==> config.mk <==
export PLATFORM = ihp-sg13g2
export DESIGN_NAME = pipe_hazard_ctrl
export DESIGN_NICKNAME = d
export VERILOG_FILES = /design/src/rtl/pipe_hazard_ctrl.sv
export SDC_FILE = /design/constraint.sdc
export NUM_CORES = 1
export LEC_CHECK = 0
export BUFFER_PORTS_ARGS = -buffer_cell sg13g2_buf_4
export CORE_ASPECT_RATIO = 0.7
export CORE_MARGIN = 30
export CORE_UTILIZATION = 47
export CTS_BUF_LIST = sg13g2_buf_8 sg13g2_buf_16
export CTS_CLUSTER_SIZE = 6
export DETAILED_ROUTE_END_ITERATION = 8
export GPL_ROUTABILITY_DRIVEN = 0
export HOLD_SLACK_MARGIN = 0.06
export PLACE_DENSITY = 0.95
export SYNTH_ARGS = -nofsm -noshare
export SYNTH_HDL_FRONTEND = slang
export SYNTH_SLANG_ARGS = --single-unit
==> constraint.sdc <==
create_clock -name clk -period 1.92 [get_ports clk]
set_clock_uncertainty 0.15 [all_clocks]
set_input_delay 0.192 -clock clk [delete_from_list [all_inputs] [get_ports clk]]
set_output_delay 0.192 -clock clk [all_outputs]
set_load 0.01 [all_outputs]
==> src/rtl/pipe_hazard_ctrl.sv <==
// Hazard controller for an N-stage in-order pipeline: combinational stall/flush/PC-load, one-entry deferred redirect, sticky watchdog.
// Redirects blocked by a downstream stall retry every cycle until issued; HAZARD_STATS_EN adds saturating per-stage statistics counters.
module pipe_hazard_ctrl #(
   parameter int NUM_STAGES = 5,
   parameter int ADDR_WIDTH = 32,
   parameter int CNT_WIDTH  = 32,
   parameter int WDOG_LIMIT = 1024,
   localparam int SW = (NUM_STAGES > 1) ? $clog2(NUM_STAGES) : 1
) (
   input  logic                            clk,
   input  logic                            rst,
   input  logic [NUM_STAGES-1:0]           stall_req,
   input  logic [NUM_STAGES-1:0]           bubble_req,
   input  logic                            redir_valid,
   input  logic [SW-1:0]                   redir_stage,
   input  logic [ADDR_WIDTH-1:0]           redir_pc,
   output logic [NUM_STAGES-1:0]           stall_o,
   output logic [NUM_STAGES-1:0]           flush_o,
   output logic                            load_pc_we,
   output logic [ADDR_WIDTH-1:0]           load_pc_new_pc,
   output logic                            redir_pending,
   output logic                            wdog_trip,
   output logic [NUM_STAGES*CNT_WIDTH-1:0] stat_stall_cnt,
   output logic [CNT_WIDTH-1:0]            stat_redir_cnt
);

   localparam int WW = $clog2(WDOG_LIMIT + 1);
   localparam logic [WW-1:0] WLIM = WW'(WDOG_LIMIT);
   localparam logic [SW-1:0] LAST = SW'(NUM_STAGES - 1);
   localparam logic [NUM_STAGES-1:0] NOT_LAST = {1'b0, {(NUM_STAGES-1){1'b1}}};

   typedef enum logic {IDLE, HOLD} state_t;

   state_t                  state, state_nxt;
   logic                    pend_valid;
   logic [SW-1:0]           pend_stage;
   logic [ADDR_WIDTH-1:0]   pend_pc;
   logic [NUM_STAGES-1:0]   sreq, chain, down, flush_mask;
   logic                    live_ok, live_sel, src_valid, issue, capture;
   logic [SW-1:0]           src_stage;
   logic [ADDR_WIDTH-1:0]   src_pc;
   logic [WW-1:0]           wdog_cnt;

   assign pend_valid    = (state == HOLD);
   assign redir_pending = pend_valid;
   assign sreq          = rst ? '0 : stall_req;

   // Stall propagates upstream: a stage holds if it or anything after it stalls.
   always_comb begin
      chain = '0;
      chain[NUM_STAGES-1] = sreq[NUM_STAGES-1];
      for (int i = NUM_STAGES - 2; i >= 0; i--) begin
         chain[i] = sreq[i] | chain[i+1];
      end
   end

   assign down = chain >> 1;

   // Older (deeper) redirect wins; a tie keeps the pending entry.
   assign live_ok   = ~rst & redir_valid & (redir_stage != '0) & (redir_stage <= LAST);
   assign live_sel  = live_ok & (~pend_valid | (redir_stage > pend_stage));
   assign src_valid = live_sel | pend_valid;
   assign src_stage = live_sel ? redir_stage : pend_stage;
   assign src_pc    = live_sel ? redir_pc : pend_pc;
   assign issue     = src_valid & ~down[src_stage];
   assign capture   = src_valid & ~issue;

   always_comb begin
      flush_mask = '0;
      for (int j = 0; j < NUM_STAGES; j++) begin
         flush_mask[j] = issue & (SW'(j) < src_stage);
      end
   end

   assign stall_o        = chain & ~flush_mask;
   assign flush_o        = (sreq & bubble_req & ~down & NOT_LAST) | flush_mask;
   assign load_pc_we     = issue;
   assign load_pc_new_pc = issue ? src_pc : '0;

   always_comb begin
      state_nxt = IDLE;
      if (capture) state_nxt = HOLD;
   end

   always_ff @(posedge clk or posedge rst) begin
      if (rst) begin
         state      <= IDLE;
         pend_stage <= '0;
         pend_pc    <= '0;
      end else begin
         state <= state_nxt;
         if (capture) begin
            pend_stage <= src_stage;
            pend_pc    <= src_pc;
         end
      end
   end

   always_ff @(posedge clk or posedge rst) begin
      if (rst) begin
         wdog_cnt  <= '0;
         wdog_trip <= 1'b0;
      end else begin
         if (!stall_o[0]) wdog_cnt <= '0;
         else if (wdog_cnt != WLIM) wdog_cnt <= wdog_cnt + 1'b1;
         if (wdog_cnt == WLIM) wdog_trip <= 1'b1;
      end
   end

`ifdef HAZARD_STATS_EN
   always_ff @(posedge clk or posedge rst) begin
      if (rst) begin
         stat_stall_cnt <= '0;
         stat_redir_cnt <= '0;
      end else begin
         for (int i = 0; i < NUM_STAGES; i++) begin
            if (stall_o[i] && (stat_stall_cnt[i*CNT_WIDTH +: CNT_WIDTH] != '1))
               stat_stall_cnt[i*CNT_WIDTH +: CNT_WIDTH] <= stat_stall_cnt[i*CNT_WIDTH +: CNT_WIDTH] + 1'b1;
         end
         if (issue && (stat_redir_cnt != '1)) stat_redir_cnt <= stat_redir_cnt + 1'b1;
      end
   end
`else
   assign stat_stall_cnt = '0;
   assign stat_redir_cnt = '0;
`endif

`ifdef SIMULATION
   int    sim_deferred_events = 0;
   int    sim_wdog_events     = 0;
   string sim_last_event      = "";

   task automatic stats_event(input string name);
      sim_last_event = name;
      if (name == "redirect_deferred") sim_deferred_events++;
      else if (name == "wdog_trip") sim_wdog_events++;
   endtask

   always @(posedge clk) begin
      if (!rst) begin
         if (capture) stats_event("redirect_deferred");
         if ((wdog_cnt == WLIM) && !wdog_trip) stats_event("wdog_trip");
      end
   end
`endif

endmodule

==> flow_summary.json, run 1 <==
{
  "die_h_um": 165,
  "post-route-cell-area_sq_um": 9620,
  "drv_slew": 0,
  "power.density_nw_per_um2": 385,
  "synthCells": 571,
  "setup_viol": 3,
  "path_max_fanout": 8,
  "grt_pass1_vias": 3445,
  "min_from": "redir_pc[30]",
  "power.sequential.fraction_pct": 50.5,
  "metal3_length_mm": 9.04,
  "drive_gt1_share_pct": 24.3,
  "max_slew_margin_pct": 88.5,
  "dp.cells": 690,
  "num_antenna_cells": 0,
  "dpl-instance-area_sq_um": 8870,
  "peakVddDrop_uv": 4920,
  "max_freq_mhz": 517,
  "critPathCaptureType": "primary output",
  "yosysSeqAreaShare_pct": 31.6,
  "r2r-start": "redir_pending",
  "grt.total_usage_pct": 7.62,
  "worstPathRequired_ps": 1580,
  "coreArea_sq_um": 15300,
  "grt_pass1_wl_mm": 28.6,
  "reg2reg_to": "pend_pc[17]",
  "die_width_um": 210,
  "ys_ff_latch": 48,
  "power_switching_uw": 967,
  "fin_ws_ps": -13.6,
  "cts_tree": "built",
  "status": "finished, violations left",
  "violations": "setup timing",
  "leakage_uw": 0.421,
  "start_util_pct": 48.7,
  "critPathKind": "flip-flop to primary output",
  "whs_endpoint": "pend_pc[30]",
  "synth_cell_type_count": 40,
  "whs_path_depth": 2,
  "finalHoldViolCount": 0,
  "clock_power_share_pct": 15.4,
  "swShare_pct": 26.1,
  "drt_iter0_markers": 159,
  "drv_fanout": 0,
  "internal_power_uw": 2740,
  "firstDrtPassIters": 4,
  "grt_max_degree": 9,
  "combPwrFrac_pct": 34.1,
  "drcViolationCount": 0,
  "syn_to_final_growth_pct": 29.1,
  "tap_cells": 0,
  "overflow": 0,
  "post_drt_wl_per_cell_um": 31.0,
  "tns_ps": -21.2,
  "routed_wl_mm": 22.1,
  "synthFlopType": "dfrbpq_1",
  "final_common_cell": "tielo",
  "clk_pin_slew_ps": 30,
  "clk_latency_ps": 170,
  "place_hpwl_mm": 18.6,
  "fin_crit_ps": 1930,
  "syn_area_sq_um": 7450,
  "yosys_warnings": 1,
  "start_kind": "flip-flop",
  "rrSetupSlack_ps": 140,
  "arrival_ps": 1590,
  "worst_pin_slew_ps": 287,
  "via_per_inst": 4.73,
  "portBuffers": 91,
  "rows": 27,
  "fin_util_pct": 62.9,
  "routed.top_layer": "Metal5",
  "hold_path.class": "input port to flip-flop",
  "rsz0062_at_grt": "true",
  "numCtsBuffers": 9,
  "vias": 3373,
  "die_area_sq_um": 34800,
  "cts-root-buf": "buf_8",
  "htreeDepth": 3,
  "cts_buffer_depth": 2,
  "antenna_found_initial": 0,
  "clock-sinks": 48,
  "routed-wl-metal4_um": 336,
  "ant_nets": 0,
  "r2r_cells": 10,
  "wl_metal2_mm": 12.7,
  "avgSynthCellArea_sq_um": 13.0,
  "nets": 763,
  "holdWs_ps": 67.9,
  "drv_cap": 0,
  "instances_no_fill": 713,
  "period_share_pct": 101,
  "ios": 285,
  "final_cell_mix": "192 x tielo, 93 x buf_4, 73 x inv_1"
}
## power groups by stage
stage                     Combinational [uW]  Sequential [uW]  Clock [uW]
after floorplan                          803             1840           0
after global placement                  1030             1860           0
after detailed placement                1050             1880           0
after CTS                               1100             1870         582
after global routing                    1370             1890         615
final                                   1260             1870         572
## worst max path at each step
| stage | startpoint | to |
|---|---|---|
| 2_1_floorplan | rst | pend_pc[0] |
| 4_1_cts | redir_pending | load_pc_new_pc[3] |
| 6_report | redir_pending | load_pc_new_pc[20] |
| 3_3_place_gp | rst | load_pc_new_pc[12] |
| 3_5_place_dp | redir_valid | load_pc_new_pc[18] |
| 5_1_grt | redir_pending | load_pc_new_pc[20] |
## per-stage QoR
stage          total power [uW]  setup slack (ps)
5_1_grt                    3880              -106
3_5_place_dp               2930              13.1
6_report                   3710             -13.6
2_1_floorplan              2650               247
3_3_place_gp               2890              56.4
4_1_cts                    3550             -14.1
## cells in the mapped netlist, types with 2 or more instances
| cell | n | share of area, % |
|---|---|---|
| nand2_1 | 12 | 1.2 |
| nor2b_2 | 2 | 0.34 |
| o21ai_1 | 12 | 1.5 |
| and4_1 | 2 | 0.39 |
| a221oi_1 | 4 | 0.78 |
| buf_2 | 2 | 0.24 |
| nand3_1 | 8 | 0.97 |
| nor3_2 | 2 | 0.44 |
| buf_8 | 6 | 1.9 |
| and3_1 | 11 | 1.9 |
| nor3_1 | 39 | 4.8 |
| inv_1 | 73 | 5.3 |
| a21o_1 | 4 | 0.68 |
| a22oi_1 | 2 | 0.29 |
| mux2_2 | 2 | 0.54 |
| and2_1 | 7 | 0.85 |
| nor4_1 | 4 | 0.58 |
| a21oi_1 | 8 | 0.97 |
| buf_1 | 202 | 20 |
| xor2_1 | 2 | 0.39 |
| nand4_1 | 5 | 0.73 |
| xnor2_1 | 9 | 1.8 |
| buf_4 | 10 | 1.9 |
| nor2b_1 | 7 | 0.85 |
| dfrbpq_1 | 48 | 32 |
| nor4_2 | 2 | 0.58 |
| nor2_1 | 8 | 0.78 |
| nand2b_1 | 3 | 0.37 |
| nand3b_1 | 2 | 0.34 |
| mux2_1 | 63 | 15 |
## worst max-delay path: stages (launching register included)
cell	delay, ps
dfrbpq_2	190
buf_8	90
nand3b_1	40
nand4_1	150
buf_2	130
nor2b_1	80
a221oi_1	190
nor3_2	90
buf_8	110
buf_8	100
nor3_2	110
buf_4	130
## layer usage
layer | track usage (%) | up-vias
Metal2 | 19.6 | 1524
Metal5 | 0 | -
Metal1 | - | 1769
Metal3 | 11.9 | 77
Metal4 | 0 | 3
## state kept, by name, indices dropped and copies added, names as in the netlist
| name | cells |
|---|---|
| redir_pending | 1 |
| wdog_cnt | 11 |
| pend_pc | 32 |
| wdog_trip | 1 |
| pend_stage | 3 |
## kinds of logic after synthesis
family / synth area share, %
muxes: 15.9
DFF: 31.6
other: 0.0974
xor gates and xnor gates: 2.14
and+or+nand+nor: 16.1
AOI/OAI and AO/OA: 4.38
buffers and inverters: 29.9
## what timing repair did
action                                 4_1_cts  5_1_grt
setup buffers                                3        4
gates resized for setup                      9       44
endpoints found under the hold margin        6        1
setup endpoints to repair                   34       38
hold buffers                                 6        1
pin swaps                                    5       10
## layout make-up
class                           count  area [sq um]
Clock buffer                        9           212
Sequential cell                    48          2360
Timing Repair Buffer              163          2130
Inverter                           74           408
Fill cell                         772          5670
Tie cell                          192          1390
Multi-Input combinational cell    227          3120
No activity file was read; power rests on OpenSTA's default activity.
==> run 2, diff against run 1 <==
--- a/config.mk
+++ b/config.mk
@@ -13,6 +13,7 @@
 export CTS_CLUSTER_SIZE = 6
 export DETAILED_ROUTE_END_ITERATION = 8
 export GPL_ROUTABILITY_DRIVEN = 0
+export GPL_TIMING_DRIVEN = 0
 export HOLD_SLACK_MARGIN = 0.06
 export PLACE_DENSITY = 0.95
 export SYNTH_ARGS = -nofsm -noshare
==> run 2 against run 1 <==
Against the previous run:
- count of clock-buffer cells in the layout stayed put
- non-clock buffer count grew 207
- cell count rose by 29%
- core utilization up 13 points
- sequential power about the same
- hold slack better by 1.8 ps
- die area unchanged
- routed wire length grew 15%
- clock power increased by 2%
- the run still ends with setup timing unresolved
- largest cell class is now buffers
- global-route usage rose by 1.4 points
- worst setup slack worse by 100 ps
==> flow_summary.json, run 2 (same netlist as run 1, synthesis figures left out) <==
{
  "syn_to_final_growth_pct": 55.0,
  "drt_iter0_markers": 301,
  "htreeDepth": 3,
  "dp.cells": 875,
  "worstSetupStartpoint": "redir_pending",
  "die_h_um": 165,
  "start_util_pct": 48.7,
  "nets": 970,
  "ios": 285,
  "portBuffers": 87,
  "fin_ws_ps": -113,
  "r2r-start": "redir_pending",
  "setup_viol": 32,
  "tap_cells": 0,
  "num_antenna_cells": 0,
  "path_cells": "buf_16 > and2_2 > nor4_2 > or4_2 > a221oi_1 > buf_4 > nor3_2 > buf_8 > buf_4 > buf_16 > nor3_2 > buf_4",
  "fin_crit_ps": 2030,
  "leakage_uw": 0.330,
  "coreArea_sq_um": 15300,
  "cts_buffer_depth": 2,
  "start_kind": "flip-flop",
  "drv_fanout": 0,
  "arrival_ps": 1690,
  "place_hpwl_mm": 20.5,
  "hold_path.class": "input port to flip-flop",
  "fill_cells": 686,
  "overflow": 0,
  "drv_slew": 0,
  "die_width_um": 210,
  "total_power_uw": 3930,
  "critical-path-top-delay-family": "buffers and inverters",
  "largest_reg_flops": 32,
  "finalHoldViolCount": 0,
  "top_regs": "pend_pc: 32 flops, wdog_cnt: 11 flops, pend_stage: 3 flops",
  "cp_slowest_cell": "or4_2",
  "cp.buffers_inverters": 6,
  "regMostFlops": "pend_pc",
  "firstDrtPassIters": 4,
  "path_max_fanout": 8,
  "routed_wl_mm": 25.4,
  "grt_pass1_wl_mm": 34.3,
  "max_slew_margin_pct": 88.7,
  "numCtsBuffers": 9,
  "drv_cap": 0,
  "rsz0062_at_grt": "true",
  "crit_cells": 12,
  "critPathCaptureType": "primary output",
  "post_drt_wl_per_cell_um": 27.7,
  "period_share_pct": 106,
  "critPathCapture": "load_pc_new_pc[29]",
  "crit_top_cell": "buf_4",
  "peakVddDrop_uv": 5200,
  "power.density_nw_per_um2": 341,
  "ant_nets": 0,
  "final_common_cell": "buf_1",
  "status": "finished, violations left",
  "clock-sinks": 48,
  "clk_pin_slew_ps": 30,
  "antenna_found_initial": 0,
  "instances_no_fill": 920,
  "cts-root-buf": "buf_8",
  "drcViolationCount": 0,
  "via_per_inst": 4.47,
  "grt_max_degree": 9,
  "critPathKind": "flip-flop to primary output",
  "max_freq_mhz": 492,
  "worst_pin_slew_ps": 283,
  "rows": 27,
  "clk_latency_ps": 170,
  "final_cell_mix": "229 x buf_1, 192 x tielo, 95 x buf_4",
  "rrSetupSlack_ps": 30,
  "dpl-instance-area_sq_um": 10300,
  "cts_tree": "built",
  "violations": "setup timing",
  "drive_gt1_share_pct": 20.9,
  "r2r_cells": 14,
  "grt.total_usage_pct": 9.07,
  "pre_cts_slack_ps": -581,
  "post-route-cell-area_sq_um": 11500,
  "worstPathRequired_ps": 1580,
  "die_area_sq_um": 34800,
  "reg2reg_to": "pend_pc[14]",
  "grt_pass1_vias": 4092,
  "vias": 4108,
  "max_stage_delay_ps": 260
}
## run 2: through the flow
step	hold slack (ps)	utilization (%)	TNS, ps
finish	69.7	75.5	-2470
CTS	60.2	73.2	-839
floorplan	139	-	0
global placement	126	66.1	-1400
global route	60.3	75.5	-5360
detailed placement	136	67.3	-30990
## run 2: metal layers
metal,track usage (%),up-vias,wire length [um]
Metal5,0,-,0
Metal4,0,0,708
Metal3,13.2,124,10100
Metal2,24.6,1798,14600
Metal1,-,2186,-
## run 2: how the worst min path moves through the flow
| stage | start | end | slack, ps | depth (start not counted) |
|---|---|---|---|---|
| final | redir_pc[3] | pend_pc[3] | 70 | 2 |
| after detailed placement | wdog_trip | wdog_trip | 140 | 1 |
| after global routing | redir_pc[13] | pend_pc[13] | 60 | 2 |
| after CTS | redir_pc[3] | pend_pc[3] | 60 | 2 |
| after floorplan | wdog_trip | wdog_trip | 140 | 1 |
| after global placement | wdog_trip | wdog_trip | 130 | 1 |
## run 2: repair_timing
item / CTS / global route
gates cloned: 0 / 0
setup buffers: 20 / 10
hold endpoints to repair: 6 / 2
setup endpoints to repair: 73 / 61
gates resized for setup: 73 / 27
pin swaps: 27 / 17
hold buffers: 6 / 2
## run 2: power by group
| group | internal [uW] | switching [uW] |
|---|---|---|
| clock | 344 | 241 |
| sequential | 1760 | 114 |
| combinational | 784 | 689 |
## run 2: worst register-to-register path: cells and delay by family, from the launching register on
kind | cells | stage delay (ps)
mux | 1 | 170
buf+inv | 8 | 760
flops | 1 | 210
simple gates | 3 | 270
compound gates | 2 | 210
## run 2: layout make-up
type                    instances  area (sq um)  share of cell area (%)
repair buffers                151          2190                    19.0
inverters                      74           408                    3.54
multi-input cells             227          3100                    26.8
tie cells                     192          1390                    12.1
plain buffers                 219          1890                    16.4
clock buffers                   9           212                    1.84
flip-flops and latches         48          2350                    20.4
==> run 3, diff against run 2 <==
--- a/config.mk
+++ b/config.mk
@@ -7,7 +7,7 @@
 export LEC_CHECK = 0
 export BUFFER_PORTS_ARGS = -buffer_cell sg13g2_buf_4
 export CORE_ASPECT_RATIO = 0.7
-export CORE_MARGIN = 30
+export CORE_MARGIN = 20
 export CORE_UTILIZATION = 47
 export CTS_BUF_LIST = sg13g2_buf_8 sg13g2_buf_16
 export CTS_CLUSTER_SIZE = 6
==> run 3 against run 2 <==
Against the previous run:
- the run still ends with setup timing unresolved
- largest power group unchanged
- global-route usage rose by 1.5 points
- die area fell by 20%
- count of clock-buffer cells in the layout did not move
- clock power rose by 3%
==> flow_summary.json, run 3 (same netlist as run 1, synthesis figures left out) <==
{
  "portBuffers": 87,
  "dpl-instance-area_sq_um": 10300,
  "crit_top_cell": "buf_16",
  "register_area_sq_um": 2360,
  "top_regs": "pend_pc: 32 flops, wdog_cnt: 11 flops, pend_stage: 3 flops",
  "rsz0062_at_grt": "true",
  "firstDrtPassIters": 4,
  "start_util_pct": 48.6,
  "total_power_uw": 4000,
  "drv_fanout": 0,
  "nets": 991,
  "multi_input_area_sq_um": 3120,
  "clk_latency_ps": 180,
  "max_stage_delay_ps": 270,
  "critical-path-top-delay-family": "buffers and inverters",
  "max_freq_mhz": 491,
  "grt_max_degree": 9,
  "hold_path.class": "input port to flip-flop",
  "power.density_nw_per_um2": 340,
  "routed_wl_mm": 23.1,
  "ant_nets": 0,
  "start_kind": "flip-flop",
  "via_per_inst": 4.42,
  "grt_pass1_vias": 4144,
  "critPathCaptureType": "primary output",
  "cts_buffer_depth": 2,
  "fill_cells": 640,
  "pre_cts_slack_ps": -567,
  "die_width_um": 190,
  "die_area_sq_um": 27700,
  "drv_cap": 0,
  "regMostFlops": "pend_pc",
  "peakVddDrop_uv": 4600,
  "cts_tree": "built",
  "worstPathRequired_ps": 1580,
  "post_drt_wl_per_cell_um": 24.6,
  "drv_slew": 0,
  "final_cell_mix": "240 x buf_1, 192 x tielo, 94 x buf_4",
  "cp.buffers_inverters": 6,
  "vias": 4155,
  "cts-root-buf": "buf_8",
  "status": "finished, violations left",
  "tap_cells": 0,
  "num_antenna_cells": 0,
  "dp.cells": 875,
  "cp_slowest_cell": "or4_2",
  "fin_ws_ps": -118,
  "numCtsBuffers": 9,
  "drcViolationCount": 0,
  "worst_pin_slew_ps": 304,
  "arrival_ps": 1700,
  "ios": 285,
  "path_cells": "buf_16 > and2_2 > nor4_2 > or4_2 > a221oi_1 > buf_4 > nor3_2 > buf_8 > buf_16 > buf_16 > nor3_2 > buf_4",
  "syn_to_final_growth_pct": 58.2,
  "finalHoldViolCount": 0,
  "place_hpwl_mm": 17.5,
  "max_slew_margin_pct": 87.9,
  "die_h_um": 145,
  "holdWs_ps": 68.5,
  "grt_pass1_wl_mm": 32.8,
  "fin_crit_ps": 2040,
  "antenna_found_initial": 0,
  "rows": 27,
  "overflow": 0,
  "leakage_uw": 0.330,
  "grt.total_usage_pct": 10.6,
  "post-route-cell-area_sq_um": 11800,
  "period_share_pct": 106,
  "critPathKind": "flip-flop to primary output",
  "setup_viol": 37,
  "drt_iter0_markers": 240,
  "coreArea_sq_um": 15300,
  "clk_pin_slew_ps": 30,
  "htreeDepth": 3,
  "instances_no_fill": 941,
  "clock-sinks": 48,
  "largest_reg_flops": 32,
  "final_common_cell": "buf_1",
  "path_max_fanout": 8,
  "drive_gt1_share_pct": 20.8,
  "violations": "setup timing"
}
## run 3: layout make-up
cell class | instances | area share [%]
flip-flops and latches | 48 | 20.0
tie cells | 192 | 11.8
repair buffers | 172 | 20.7
plain buffers | 219 | 15.7
clock buffers | 9 | 1.80
inverters | 74 | 3.46
multi-input cells | 227 | 26.5
## run 3: power breakdown
group / total [uW] / internal (uW) / switching, uW
Clock: 606 / 345 / 261
Combinational: 1520 / 817 / 706
Sequential: 1870 / 1760 / 116
## run 3: worst reg2reg max path, stage delays in order (launching register included)
cell	delay (ps)
dfrbpq_2	200
buf_16	80
nand2_2	50
nand3b_1	100
o21ai_1	130
buf_4	140
a221oi_1	80
buf_4	110
buf_1	70
buf_1	60
o21ai_1	90
buf_2	120
buf_1	100
buf_2	120
and4_1	160
## run 3: path summary, 6_finish.rpt
check                              startpoint                  to  slack [ps]  depth (start not counted)
worst max-delay path            redir_pending  load_pc_new_pc[20]        -120                         12
worst min-delay path             redir_pc[21]         pend_pc[21]          70                          2
worst max register to register  redir_pending         wdog_cnt[0]          60                         14
worst min register to register      wdog_trip           wdog_trip         140                          1
max in group asynchronous                 rst         pend_pc[11]         710                          5
min in group asynchronous                 rst       redir_pending          80                          2
## run 3: layer usage
metal	part of all wire [%]	wire [um]	vias to the layer above	global-route usage (%)
Metal1	-	-	2225	-
Metal2	57	13100	1795	28.5
Metal3	39	9140	135	15.1
Metal4	3.9	906	0	0.467
Metal5	0	0	-	0
## run 3: what timing repair did
item                       CTS  global route
setup buffers               31            14
setup endpoints to repair   80            74
hold buffers                14             4
pin swaps                   28            17
hold endpoints to repair    14             4
gates resized for setup     83            21
## run 3: metrics by stage
stage | setup TNS (ps) | util, %
3_5_place_dp | -31400 | 67.1
6_report | -3160 | 76.8
5_1_grt | -5820 | 76.8
4_1_cts | -3150 | 74.7
2_1_floorplan | 0 | -
3_3_place_gp | -1300 | 65.9
